===== src/rtl/muldiv_unit_pkg.sv =====
// muldiv_unit_pkg: shared op/state types and iteration constants for the multiply/divide unit
package muldiv_unit_pkg;
  typedef enum logic {MD_MULTU = 1'b0, MD_DIVU = 1'b1} muldiv_op_t;
  typedef enum logic [1:0] {MD_IDLE, MD_MUL, MD_DIV} md_state_t;
  localparam int MD_ITERATIONS = 32;
  localparam int MD_CNT_W = 6;
  localparam logic [MD_CNT_W-1:0] MD_LAST = MD_CNT_W'(MD_ITERATIONS - 1);
endpackage


===== src/rtl/muldiv_unit_hilo_regs.sv =====
// muldiv_unit_hilo_regs: HI/LO pair (clk, rst_n, we, hi_d/lo_d in; hi, lo, sel_hi-muxed rd out)
module muldiv_unit_hilo_regs #(
  parameter int WIDTH = 32
) (
  input  logic             clk,
  input  logic             rst_n,
  input  logic             we,
  input  logic [WIDTH-1:0] hi_d,
  input  logic [WIDTH-1:0] lo_d,
  input  logic             sel_hi,
  output logic [WIDTH-1:0] hi,
  output logic [WIDTH-1:0] lo,
  output logic [WIDTH-1:0] rd
);
  always_ff @(posedge clk or negedge rst_n)
    if (!rst_n) begin
      hi <= '0;
      lo <= '0;
    end else if (we) begin
      hi <= hi_d;
      lo <= lo_d;
    end
  assign rd = sel_hi ? hi : lo;
endmodule


===== src/rtl/muldiv_unit.sv =====
// muldiv_unit: 32-cycle MULTU/DIVU (clk, rst_n, start/op/a/b, mf_req/mf_sel_hi in; busy, done, stall, hilo_out, hi, lo out)
module muldiv_unit
  import muldiv_unit_pkg::*;
#(
  parameter int WIDTH = 32
) (
  input  logic             clk,
  input  logic             rst_n,
  input  logic             start,
  input  muldiv_op_t       op,
  input  logic [WIDTH-1:0] a,
  input  logic [WIDTH-1:0] b,
  input  logic             mf_req,
  input  logic             mf_sel_hi,
  output logic             busy,
  output logic             done,
  output logic             stall,
  output logic [WIDTH-1:0] hilo_out,
  output logic [WIDTH-1:0] hi,
  output logic [WIDTH-1:0] lo
);
  md_state_t           state;
  logic [MD_CNT_W-1:0] count;
  logic [2*WIDTH-1:0]  acc, acc_next;
  logic [WIDTH-1:0]    opb;
  logic [WIDTH:0]      sum, srem, trial;
  logic                last;
  assign busy = state != MD_IDLE;
  assign stall = busy & (start | mf_req);
  assign last = busy && count == MD_LAST;
  always_comb begin
    sum = {1'b0, acc[2*WIDTH-1:WIDTH]} + (acc[0] ? {1'b0, opb} : '0);
    srem = acc[2*WIDTH-1:WIDTH-1];
    trial = srem - {1'b0, opb};
    acc_next = state == MD_DIV
      ? (trial[WIDTH] ? {srem[WIDTH-1:0], acc[WIDTH-2:0], 1'b0} : {trial[WIDTH-1:0], acc[WIDTH-2:0], 1'b1})
      : {sum, acc[WIDTH-1:1]};
  end
  always_ff @(posedge clk or negedge rst_n)
    if (!rst_n) begin
      state <= MD_IDLE;
      count <= '0;
      acc <= '0;
      opb <= '0;
      done <= 1'b0;
    end else begin
      done <= last;
      if (!busy) begin
        if (start) begin
          state <= op == MD_DIVU ? MD_DIV : MD_MUL;
          count <= '0;
          acc <= {{WIDTH{1'b0}}, op == MD_DIVU ? a : b};
          opb <= op == MD_DIVU ? b : a;
        end
      end else begin
        acc <= acc_next;
        count <= count + 1'b1;
        if (last) state <= MD_IDLE;
      end
    end
  muldiv_unit_hilo_regs #(.WIDTH(WIDTH)) u_hilo (
    .clk   (clk),
    .rst_n (rst_n),
    .we    (last),
    .hi_d  (acc_next[2*WIDTH-1:WIDTH]),
    .lo_d  (acc_next[WIDTH-1:0]),
    .sel_hi(mf_sel_hi),
    .hi    (hi),
    .lo    (lo),
    .rd    (hilo_out)
  );
endmodule


===== config.mk =====
export PLATFORM = asap7
export DESIGN_NAME = muldiv_unit
export DESIGN_NICKNAME = d
export VERILOG_FILES = /design/src/rtl/muldiv_unit_pkg.sv /design/src/rtl/muldiv_unit_hilo_regs.sv /design/src/rtl/muldiv_unit.sv
export SDC_FILE = /design/constraint.sdc
export NUM_CORES = 1
export LEC_CHECK = 0
export CAP_MARGIN = 5
export CORE_ASPECT_RATIO = 1.2
export CORE_MARGIN = 3
export CORE_UTILIZATION = 54
export CORNER = BC
export CTS_CLUSTER_SIZE = 28
export DETAILED_ROUTE_END_ITERATION = 6
export DONT_BUFFER_PORTS = 1
export PLACE_DENSITY = 0.77
export SYNTH_ARGS = -nofsm -noshare
export SYNTH_HDL_FRONTEND = slang
export SYNTH_SLANG_ARGS = --single-unit
export TNS_END_PERCENT = 50

===== constraint.sdc =====
# times in ps, capacitances in fF
create_clock -name clk -period 420 [get_ports clk]
set_input_delay 63 -clock clk [delete_from_list [all_inputs] [get_ports clk]]
set_output_delay 63 -clock clk [all_outputs]
set_load 2 [all_outputs]

==> results of run 1 <==
==> cell families (layout without fill, tap and decap cells) <==
family / after synthesis / in the layout
fa+ha+maj: 28 / 28
flops: 169 / 169
xor+xnor: 136 / 136
buf+inv: 318 / 270
compound gates: 633 / 633
other cells: 1 / 169
simple gates: 627 / 627
==> how the worst max path moves through the flow <==
stage,start,endpoint,slack (ps),cells past startpoint
final,state[0],busy,38,3
after global routing,state[0],busy,34,3
after CTS,state[0],busy,48,3
after detailed placement,opb[0],u_hilo.hi[5],56,13
after global placement,opb[0],u_hilo.hi[5],58,13
after floorplan,acc[0],u_hilo.hi[19],1,15
==> power by group <==
group	internal [W]	leakage [nW]	switching, W
Sequential	0.00105	19.5	0.000423
Clock	0.000405	6.83	0.000324
Combinational	0.00282	123	0.00281
==> flip-flops by register name (all words and copies together) (netlist names) <==
name,cells
u_hilo.hi,32
u_hilo.lo,32
acc,64
opb,32
state,2
done,1
count,6
==> cell usage after synthesis (all sizes together), types with 5 or more instances <==
cell type	n	area (um^2)
AO21	187	16.4
DFFASRHQN	169	64.1
INV	161	7.19
BUF	157	12.2
NAND2	126	11.0
AND2	120	10.5
NOR2	116	10.1
XNOR2	95	15.4
OA21	94	9.59
OA211	93	10.8
AND3	88	7.70
OR2	85	7.44
AOI21	74	8.63
OR3	42	3.67
XOR2	41	6.58
AO32	32	3.73
AO221	29	4.24
MAJ	26	3.41
AO22	20	2.62
OAI21	20	2.33
AND4	17	1.74
AO31	14	3.27
OR4	14	1.43
AOI211	12	2.10
OAI22	11	1.60
AO222	10	1.75
OA22	10	1.46
AO211	8	1.87
NOR3	8	1.28
NAND3	7	1.12
OA31	6	1.31
AOI22	5	0.729
OA222	5	0.875
==> worst max-delay path: stages, from the launching register on <==
cell                     delay [ps]
DFFASRHQNx1_ASAP7_75t_R          85
AND2x2_ASAP7_75t_R               50
INVx1_ASAP7_75t_R                68
BUFx6f_ASAP7_75t_R               31
==> layout make-up <==
type                       instances  area (um^2)  area share [%]
multi-input combinational       1424          156            61.0
tie                              169         7.39            2.88
sequential                       169         64.1            25.0
tap                              168         4.90            1.91
timing repair buffer              77         7.45            2.91
clock inverter                    14         3.51            1.37
inverter                         161         7.20            2.81
clock buffer                      18         5.38            2.10
==> per-layer routing <==
| layer | routed length [um] | global-route usage, % | share of wire (%) | vias up |
|---|---|---|---|---|
| M6 | 0 | 0 | 0 | 0 |
| M2 | 2050 | 22.8 | 30 | 10600 |
| M3 | 3260 | 20.9 | 48 | 1922 |
| M4 | 1190 | 4.54 | 18 | 241 |
| M7 | 0 | 0 | 0 | - |
| M5 | 318 | 3.29 | 4.7 | 0 |
| M1 | - | - | - | 6686 |
==> what timing repair did <==
action                                  in CTS  in global routing
gates resized for setup                      0                  0
hold buffers                                 1                  2
endpoints found under the hold margin       43                 14
endpoints found under the setup margin       0                  0
==> stage by stage <==
step	utilization [%]	instances	power (W)	setup WS, ps	hold slack [ps]
floorplan	-	2080	0.00637	1.32	40.1
global placement	56.8	2164	0.00694	58.1	41.3
detailed placement	56.8	2164	0.00699	56.1	42.2
CTS	58.8	2197	0.00773	47.5	2.87
global route	58.9	2200	0.00801	34.5	2.19
finish	58.9	2200	0.00783	38.3	1.80
==> impl_summary.txt, run 1 <==
----------------------------------------------------
[Run status]
  Outcome ... complete, no violations

[Die]
  Area inside the core boundary ... roughly 430 um^2
  Number of placed I/O pins ... 169
  Starting density of the core ... between 50% and 60%
  Vertical extent of the die ... a little under 30 um
  Number of rows in the core area ... between 80 and 90
  Die Span X ... ~25 um
  Die area ... 734 um^2

[Logic synthesis]
  Cells after Synth ... 1,912
  Proportion of synthesized chip area in sequential cells ... roughly a quarter
  Count of state elements after synthesis ... 169
  Syn Area/Cell ... 0.125 um^2
  Adder and majority gate portion of the synthesized area ... ~1.6%
  Unique masters post-synth ... 45
  Xor-xnor portion of the synthesized cell area ... a little under a tenth
  Synthesis Warnings ... 1
  Fraction of registers with async set or reset after synthesis ... between 90% and 100%
  Simple logic cell fraction of the synthesized area ... 23.6%
  Cell area after technology mapping ... roughly 240 um^2
  Compound-cell area share of the yosys netlist ... a little under a third
  Most common flop cell mapped by yosys ... DFFASRHQNx1_ASAP7_75t_R
  Main combinational cell family by area after synthesis ... compound AO/OA/AOI/OAI gates

[CTS]
  CTS sink cnt ... around 170
  Number of post-CTS setup repair buffers ... 0
  Maximum buffer depth of the clock tree ... 2
  Clock slew at reported path FFs ... ~12 ps
  Worst-Skew Late Latency ... 73 ps
  TritonCTS clock tree ... built
  Clk Tree Root Cell ... BUFx8_ASAP7_75t_R
  H-tree level count ... 4
  Number of buffers added by the clock tree synthesis step ... 17

[Hold path]
  Launch instance of the worst min-delay path ... start
  End point of the most critical hold path ... state[0]
  Min-Delay Path Depth ... 1
  Worst hold path type ... in2reg

[Global route]
  Global-route wire length before repair ... roughly 9900 um
  Global-route total usage across every layer ... 10.6%
  Pin count of the biggest net entering global routing ... approximately 130
  Number of global-route vias before repair ... 16,600
  GR Overflow Total ... 0

[Timing]
  Accumulated negative setup slack ... 0 ps
  Worst slew slack as a fraction of its limit ... around 21%
  Top achievable clock speed ... approximately 2600 MHz
  Final max-slew violation count ... 0
  Number of failing setup endpoints in the final timing report ... 0
  Minimum clock period after layout ... about 380 ps
  Clock Skew ... between 20 and 25 ps
  Actual transition at the worst max-transition pin ... 251 ps
  Unrepaired setup endpoints after global routing ... no
  Final hold violation count ... 0
  Ratio of final minimum period to clock period ... approximately nine tenths

[Place]
  Post-DP HPWL ... between 5000 and 6000 um
  Placer congestion estimate ... ~0.64
  Number of buffers added on ports ... 0
  Placed standard-cell area ... around 250 um^2

[Pwr]
  Power per unit of standard cell area ... about 31,000 nW/um^2
  Lkg Pwr ... 150 nW
  Worst vdd ir ... between 8 and 9 mV

[Cells and area]
  Fraction of layout cells with a size suffix above 1 ... approximately 36%
  Filler cell count ... 2,168
  Commonest non-fill, non-tap cell in the layout ... AO21x1_ASAP7_75t_R
  Number of diodes ... 0
  Leading cell types in the layout, fill and taps excluded ... AO21x1_ASAP7_75t_R (187), DFFASRHQNx1_ASAP7_75t_R (169), TIEHIx1_ASAP7_75t_R (169), INVx1_ASAP7_75t_R (150), NAND2x1_ASAP7_75t_R (124)
  Area growth from synthesis to layout ... 6.89%
  Post-layout net count ... between 2,000 and 2,500
  Post-route standard cell area excluding fillers ... roughly 260 um^2

[Critical path]
  Worst Setup Path Type ... reg2out
  Kind of start point of the critical path ... flop
  Maximum fanout along the worst path ... 21
  FF-to-FF path depth ... 13
  Arrival time reported for the critical path endpoint ... around 320 ps
  RR Startpoint ... opb[0]
  Worst reg2reg setup slack ... 42 ps
  R2r endpoint ... acc[44]
  Req. time, crit path ... between 300 and 400 ps
  Kind of end point of the critical path ... output pin

[Detailed routing]
  First DRT Iteration DRCs ... roughly 500
  First-pass iteration count of the detailed router ... 4
  Drt via density ... between 8 and 9
  Number of design rule violations left after detail routing ... 0
  DRT Wirelength ... approximately 6800 um
  Routed Antenna Nets ... 0
  Per-cell routed wire length ... between 3 and 4 um
  Vias after detailed routing ... around 19,000

[Run]
  Maximum Capacitance Violations ... 0

----------------------------------------------------
Note: power is estimated with default switching activity, not from simulation.
==> inputs of run 2 (changes only) <==
Settings changed: ABC_AREA from default to 1.
==> impl_summary.txt, run 2 <==
----------------------------------------------------
[Cells and area]
  Post-layout net count ... 2,289 (was 2,091)
  Flip-flop count of the largest register after layout ... 64 (unchanged)
  Commonest non-fill, non-tap cell in the layout ... NOR2x1_ASAP7_75t_R (was AO21x1_ASAP7_75t_R)
  Top reg by flops ... acc (unchanged)
  Number of diodes ... 0 (unchanged)
  Leading cell types in the layout, fill and taps excluded ... NOR2x1_ASAP7_75t_R (337), INVx1_ASAP7_75t_R (260), NAND2x1_ASAP7_75t_R (245), AOI21x1_ASAP7_75t_R (231), AO21x1_ASAP7_75t_R (219) (was AO21x1_ASAP7_75t_R (187), DFFASRHQNx1_ASAP7_75t_R (169), TIEHIx1_ASAP7_75t_R (169), INVx1_ASAP7_75t_R (150), NAND2x1_ASAP7_75t_R (124))
  Area growth from synthesis to layout ... 5.01% (was 6.89%)
  Fraction of layout cells with a size suffix above 1 ... 16.5% (was 35.6%)

[Detailed routing]
  Wire length the detailed router placed on M2 ... 2000 um (was 2050 um)
  First DRT Iteration DRCs ... 387 (was 504)
  Number of design rule violations left after detail routing ... 0 (unchanged)
  M4 Routed Length ... 843 um (was 1190 um)
  First-pass iteration count of the detailed router ... 4 (unchanged)
  Drt via density ... 7.70 (was 8.84)
  Routed Antenna Nets ... 0 (unchanged)
  Vias after detailed routing ... 18,500 (was 19,400)
  DRT Wirelength ... 6340 um (was 6820 um)
  Per-cell routed wire length ... 2.64 um (was 3.10 um)
  M3 routed wirelength ... 3290 um (was 3260 um)

[Die]
  Die Span X ... 25.7 um (was 25.2 um)
  Die area ... 759 um^2 (was 734 um^2)
  Area inside the core boundary ... 455 um^2 (was 435 um^2)
  Number of placed I/O pins ... 169 (unchanged)
  Number of rows in the core area ... 86 (was 84)
  Starting density of the core ... 55.0% (was 55.1%)
  Vertical extent of the die ... 29.6 um (was 29.1 um)

[Timing]
  Worst slew slack as a fraction of its limit ... 15.5% (was 21.4%)
  Final max-slew violation count ... 0 (unchanged)
  Minimum clock period after layout ... 364 ps (was 382 ps)
  Actual transition at the worst max-transition pin ... 270 ps (was 251 ps)
  Number of failing setup endpoints in the final timing report ... 0 (unchanged)
  Final hold violation count ... 0 (unchanged)
  Top achievable clock speed ... 2750 MHz (was 2620 MHz)
  Unrepaired setup endpoints after global routing ... no (unchanged)
  Ratio of final minimum period to clock period ... 86.6% (was 90.9%)
  Clock Skew ... 8.01 ps (was 20.1 ps)
  Accumulated negative setup slack ... 0 ps (unchanged)

[Logic synthesis]
  Most common flop cell mapped by yosys ... DFFASRHQNx1_ASAP7_75t_R (unchanged)
  Area share of the largest cell type after synthesis ... 25.6% (was 26.7%)
  Cell type with the largest total area after synthesis ... DFFASRHQNx1_ASAP7_75t_R (unchanged)
  Cells after Synth ... 2,129 (was 1,912)
  Cell area after technology mapping ... 250 um^2 (was 240 um^2)
  Synthesis Warnings ... 1 (unchanged)
  Unique masters post-synth ... 35 (was 45)
  Proportion of synthesized chip area in sequential cells ... 25.6% (was 26.7%)
  Syn Area/Cell ... 0.118 um^2 (was 0.125 um^2)
  Most used standard cell by instance count after synthesis ... NOR2x1_ASAP7_75t_R (was AO21x1_ASAP7_75t_R)
  Dominant cells by area after synthesis ... DFFASRHQNx1_ASAP7_75t_R (26%), NOR2x1_ASAP7_75t_R (12%), AOI21x1_ASAP7_75t_R (11%) (was DFFASRHQNx1_ASAP7_75t_R (27%), AO21x1_ASAP7_75t_R (6.8%), XNOR2x2_ASAP7_75t_R (5.8%))
  Fraction of registers with async set or reset after synthesis ... 100% (unchanged)
  Count of state elements after synthesis ... 169 (unchanged)
  Cell types with the highest counts after synthesis ... NOR2x1_ASAP7_75t_R (339), INVx1_ASAP7_75t_R (261), NAND2x1_ASAP7_75t_R (245) (was AO21x1_ASAP7_75t_R (187), DFFASRHQNx1_ASAP7_75t_R (169), INVx1_ASAP7_75t_R (151))

[CTS]
  Number of post-CTS setup repair buffers ... 0 (unchanged)
  Number of buffers added by the clock tree synthesis step ... 17 (unchanged)
  Count of hold-fix buffers inserted at cts ... 1 (unchanged)
  H-tree level count ... 4 (unchanged)
  Number of cells upsized or downsized after cts ... 0 (unchanged)
  Clock slew at reported path FFs ... 12 ps (about the same)
  Worst-Skew Late Latency ... 63 ps (was 73 ps)
  CTS sink cnt ... 169 (unchanged)
  Clk Tree Root Cell ... BUFx8_ASAP7_75t_R (unchanged)
  Maximum buffer depth of the clock tree ... 2 (unchanged)
  TritonCTS clock tree ... built (unchanged)

[Critical path]
  Crit-path slowest cell ... DFFASRHQNx1_ASAP7_75t_R (unchanged)
  Kind of end point of the critical path ... flop (was output pin)
  Arrival time reported for the critical path endpoint ... 415 ps (was 319 ps)
  Ordered list of cells on the worst path ... INVx1 -> NOR2x1 -> FAx1 -> INVx1 -> NOR2x1 -> OAI21x1 -> OAI21x1 -> NAND2x1 -> AOI21x1 -> OAI21x1 -> NAND2x2 -> BUFx3 -> OAI21x1 -> AOI21x1 -> OAI21x1 (was AND2x2 -> INVx1 -> BUFx6f)
  Kind of start point of the critical path ... flop (unchanged)
  Req. time, crit path ... 471 ps (was 357 ps)
  Worst Setup Path Type ... reg2reg (was reg2out)
  FF-to-FF path depth ... 15 (was 13)
  Delay of the slowest critical-path stage ... 57 ps (was 85 ps)
  Critical path buffer and inverter count ... 3 (was 2)
  Worst path depth ... 15 (was 3)
  Family with the most delay on the worst path ... compound AO/OA/AOI/OAI gates (was buffers and inverters)
  Most frequent CP cell ... OAI21x1_ASAP7_75t_R
  Maximum fanout along the worst path ... 17 (was 21)

[Hold path]
  Worst hold path type ... in2async (was in2reg)

[Global route]
  Pin count of the biggest net entering global routing ... 164 (was 128)
  GR Overflow Total ... 0 (unchanged)
  Global-route wire length before repair ... 9500 um (was 9880 um)
  Number of global-route vias before repair ... 16,700 (was 16,600)
  Global-route total usage across every layer ... 9.81% (was 10.6%)

[Run]
  Maximum Capacitance Violations ... 0 (unchanged)

[Run status]
  Outcome ... complete, no violations (unchanged)

[Place]
  Placer congestion estimate ... 0.614 (was 0.637)
  Post-DP HPWL ... 5130 um (was 5180 um)
  Number of buffers added on ports ... 0 (unchanged)

----------------------------------------------------
-- run 2: layout make-up --
cell class | count | area [um^2]
repair buffers | 24 | 2.70
clock inverters | 12 | 2.10
inverters | 289 | 13.1
multi-input cells | 1547 | 163
fillers | 2415 | 192
tie cells | 169 | 7.39
flip-flops and latches | 169 | 64.1
well taps | 172 | 5.02
clock buffers | 20 | 5.85
-- run 2: cells by family (layout without fill, tap and decap cells) --
kind of cell | after synthesis | count (layout) | synth area share [%]
flops | 169 | 169 | 25.6
xor+xnor | 104 | 104 | 6.67
simple gates | 743 | 743 | 28.0
buf+inv | 412 | 345 | 9.49
compound gates | 698 | 698 | 30.1
fa+ha+maj | 2 | 2 | 0.163
other cells | 1 | 169 | 0.0175
-- run 2: worst paths after layout --
| kind | startpoint | slack, ps | to |
|---|---|---|---|
| max | acc[31] | 56 | acc[34] |
| min | rst_n | 8 | acc[18] |
| max reg2reg | acc[31] | 56 | acc[34] |
| min reg2reg | count[5] | 50 | count[5] |
| max in group asynchronous | rst_n | 328 | u_hilo.hi[2] |
| min in group clk | start | 13 | count[3] |
-- run 2: layer usage --
metal  track usage [%]  share of wire (%)  vias up
M4                3.52                 13      164
M6                   0              0.016        0
M5                2.14                3.2        2
M2                20.0                 32    10200
M1                   -                  -     6800
M3                21.6                 52     1290
M7                   0                  0        -
-- run 2: metrics by stage --
step | utilization, % | instance area (um^2) | std cells | worst slack, ps | hold WS, ps
after detailed placement | 55.9 | 254 | 2366 | 62.3 | 49.8
after CTS | 57.6 | 262 | 2399 | 57.1 | 2.05
after floorplan | - | 258 | 2297 | 108 | 45.1
after global routing | 57.8 | 263 | 2402 | 43.4 | 9.27
final | 57.8 | 263 | 2402 | 56.2 | 7.54
after global placement | 55.9 | 254 | 2366 | 68.0 | 49.4
Power of run 2 is not shown: default switching activity piles up to over one toggle a cycle in this logic, so the estimate is an artifact.
==> inputs of run 3 (changes only) <==
Settings changed: PLACE_DENSITY 0.77 to 0.84.
Clock period 420 ps to 300 ps, I/O delays scaled along.
==> impl_summary.txt, run 3 (same netlist as run 2, synthesis figures left out) <==
----------------------------------------------------
[Run status]
  Outcome ... complete, but fails checks (was complete, no violations)
  Violations in the final reports ... setup timing

[Cells and area]
  Top reg by flops ... acc (unchanged)
  Flip-flop count of the largest register after layout ... 64 (unchanged)
  Filler cell count ... 1,988 (was 2,415)
  Fraction of layout cells with a size suffix above 1 ... 25.0% (was 16.5%)
  Post-route standard cell area excluding fillers ... 283 um^2 (was 263 um^2)
  Number of diodes ... 0 (unchanged)
  Commonest non-fill, non-tap cell in the layout ... NOR2x1_ASAP7_75t_R (unchanged)
  Post-layout utilization of the core ... 62.3% (was 57.8%)
  Non-Filler Instances ... 2,604 (was 2,402)
  Post-layout net count ... 2,491 (was 2,289)
  Area growth from synthesis to layout ... 13.1% (was 5.01%)
  Leading cell types in the layout, fill and taps excluded ... NOR2x1_ASAP7_75t_R (321), INVx1_ASAP7_75t_R (248), NAND2x1_ASAP7_75t_R (239), AOI21x1_ASAP7_75t_R (231), AO21x1_ASAP7_75t_R (217) (was NOR2x1_ASAP7_75t_R (337), INVx1_ASAP7_75t_R (260), NAND2x1_ASAP7_75t_R (245), AOI21x1_ASAP7_75t_R (231), AO21x1_ASAP7_75t_R (219))

[Hold path]
  Worst hold path type ... in2reg (was in2async)

[Timing]
  Ratio of final minimum period to clock period ... 102% (was 86.6%)
  Fin worst setup slack ... -5.93 ps (was 56.2 ps)
  Minimum clock period after layout ... 306 ps (was 364 ps)
  Unrepaired setup endpoints after global routing ... yes (was no)
  Final hold violation count ... 0 (unchanged)
  Top achievable clock speed ... 3270 MHz (was 2750 MHz)
  Actual transition at the worst max-transition pin ... 208 ps (was 270 ps)
  Worst slew slack as a fraction of its limit ... 35.1% (was 15.5%)
  Final max-slew violation count ... 0 (unchanged)
  Number of failing setup endpoints in the final timing report ... 33 (was 0)
  Clock Skew ... 11.3 ps (was 8.01 ps)

[CTS]
  Maximum buffer depth of the clock tree ... 2 (unchanged)
  H-tree level count ... 4 (unchanged)
  Worst-Skew Late Latency ... 68 ps (was 63 ps)
  Clock slew at reported path FFs ... 14 ps (was 12 ps)
  Number of buffers added by the clock tree synthesis step ... 17 (unchanged)
  CTS sink cnt ... 169 (unchanged)
  Clk Tree Root Cell ... BUFx8_ASAP7_75t_R (unchanged)
  TritonCTS clock tree ... built (unchanged)

[Place]
  Placement Setup Slack ... -5.76 ps (was 62.3 ps)
  Placer congestion estimate ... 0.634 (was 0.614)
  Placed standard-cell area ... 265 um^2 (was 254 um^2)
  Number of buffers added on ports ... 0 (unchanged)
  Post-DP HPWL ... 5390 um (was 5130 um)
  Number of instances in the placed design ... 2,478 (was 2,366)

[Critical path]
  Arrival time reported for the critical path endpoint ... 350 ps (was 415 ps)
  Worst Setup Path Type ... reg2reg (unchanged)
  Kind of end point of the critical path ... flop (unchanged)
  Kind of start point of the critical path ... flop (unchanged)
  Req. time, crit path ... 344 ps (was 471 ps)
  Maximum fanout along the worst path ... 6 (was 17)

[Detailed routing]
  Per-cell routed wire length ... 2.66 um (was 2.64 um)
  M3 routed wirelength ... 3580 um (was 3290 um)
  M4 Routed Length ... 1070 um (was 843 um)
  Wire length the detailed router placed on M2 ... 1870 um (was 2000 um)
  First-pass iteration count of the detailed router ... 4 (unchanged)
  Drt via density ... 7.75 (was 7.70)
  Routed Antenna Nets ... 0 (unchanged)
  Vias after detailed routing ... 20,200 (was 18,500)
  First DRT Iteration DRCs ... 421 (was 387)
  Number of design rule violations left after detail routing ... 0 (unchanged)
  DRT Wirelength ... 6930 um (was 6340 um)

[Die]
  Number of rows in the core area ... 86 (unchanged)
  Area inside the core boundary ... 455 um^2 (unchanged)
  Die Span X ... 25.7 um (unchanged)
  Number of placed I/O pins ... 169 (unchanged)
  Vertical extent of the die ... 29.6 um (unchanged)
  Starting density of the core ... 55.0% (unchanged)
  Die area ... 759 um^2 (unchanged)

[Run]
  Maximum Capacitance Violations ... 0 (unchanged)

[Global route]
  Number of global-route vias before repair ... 18,300 (was 16,700)
  Global-route total usage across every layer ... 10.5% (was 9.81%)
  Pin count of the biggest net entering global routing ... 88 (was 164)
  GR Overflow Total ... 0 (unchanged)
  Global-route wire length before repair ... 10,100 um (was 9500 um)

----------------------------------------------------
## run 3: changes by cell type in the layout (fill, tap and decap cells not counted), moves of 6 or more
cell	delta
INVx2_ASAP7_75t_R	+12
BUFx2_ASAP7_75t_R	+35
BUFx3_ASAP7_75t_R	+144
INVx1_ASAP7_75t_R	-12
BUFx6f_ASAP7_75t_R	+18
NAND2x1_ASAP7_75t_R	-6
NOR2x2_ASAP7_75t_R	+16
NOR2x1_ASAP7_75t_R	-16
NAND2x2_ASAP7_75t_R	+6
## run 3: per-layer routing
layer / share of wire (%) / GRT usage, % / vias up
M1: - / - / 7202
M2: 27 / 20.2 / 10900
M3: 52 / 23.1 / 1811
M4: 15 / 3.43 / 246
M5: 5.9 / 4.13 / 2
M6: 0 / 0.00793 / 2
M7: 0.087 / 0.0815 / -
## run 3: repair_timing
item | 4_1_cts | 5_1_grt
pin swaps | 42 | 37
hold endpoints to repair | 84 | 5
gates cloned | 1 | 2
setup endpoints to repair | 53 | 66
setup buffers | 26 | 26
hold buffers | 37 | 2
## run 3: cell type report
class | instances | area (um^2) | share of cell area (%)
sequential | 169 | 64.1 | 22.6
clock buffer | 20 | 5.79 | 2.04
tie | 169 | 7.39 | 2.61
tap | 172 | 5.02 | 1.77
multi-input combinational | 1547 | 164 | 58.0
clock inverter | 12 | 2.08 | 0.736
inverter | 289 | 13.2 | 4.67
timing repair buffer | 226 | 21.4 | 7.54
## run 3: through the flow
step,TNS (ps),hold slack [ps]
final,-71.2,3.78
after CTS,-35.5,0.201
after global routing,-315,3.92
after floorplan,0,28.1
after detailed placement,-12.1,39.2
after global placement,-1.01,39.9
## run 3: path summary, 6_finish.rpt
check                              start       end  slack [ps]  cells after the start
worst min-delay path                a[6]    opb[6]           4                      2
worst min register to register  count[4]  count[4]          50                      2
min in group asynchronous          rst_n   acc[58]           7                      1
worst max-delay path             acc[56]   acc[49]          -6                     13
worst max register to register   acc[56]   acc[49]          -6                     13
max in group asynchronous          rst_n   acc[24]         243                      1
## run 3: critical path, stage by stage, from the launching register on
cell                     delay (ps)
DFFASRHQNx1_ASAP7_75t_R          54
XOR2x2_ASAP7_75t_R               38
NOR2x2_ASAP7_75t_R               16
NAND2x2_ASAP7_75t_R              17
NOR2x2_ASAP7_75t_R               15
INVx2_ASAP7_75t_R                 8
NOR2x1_ASAP7_75t_R               10
OAI21x1_ASAP7_75t_R              11
NAND2x1_ASAP7_75t_R              13
XOR2x2_ASAP7_75t_R               32
BUFx3_ASAP7_75t_R                25
AOI21x1_ASAP7_75t_R              11
AOI21x1_ASAP7_75t_R              14
OAI21x1_ASAP7_75t_R              11
Power of run 3 is left out for the same reason.
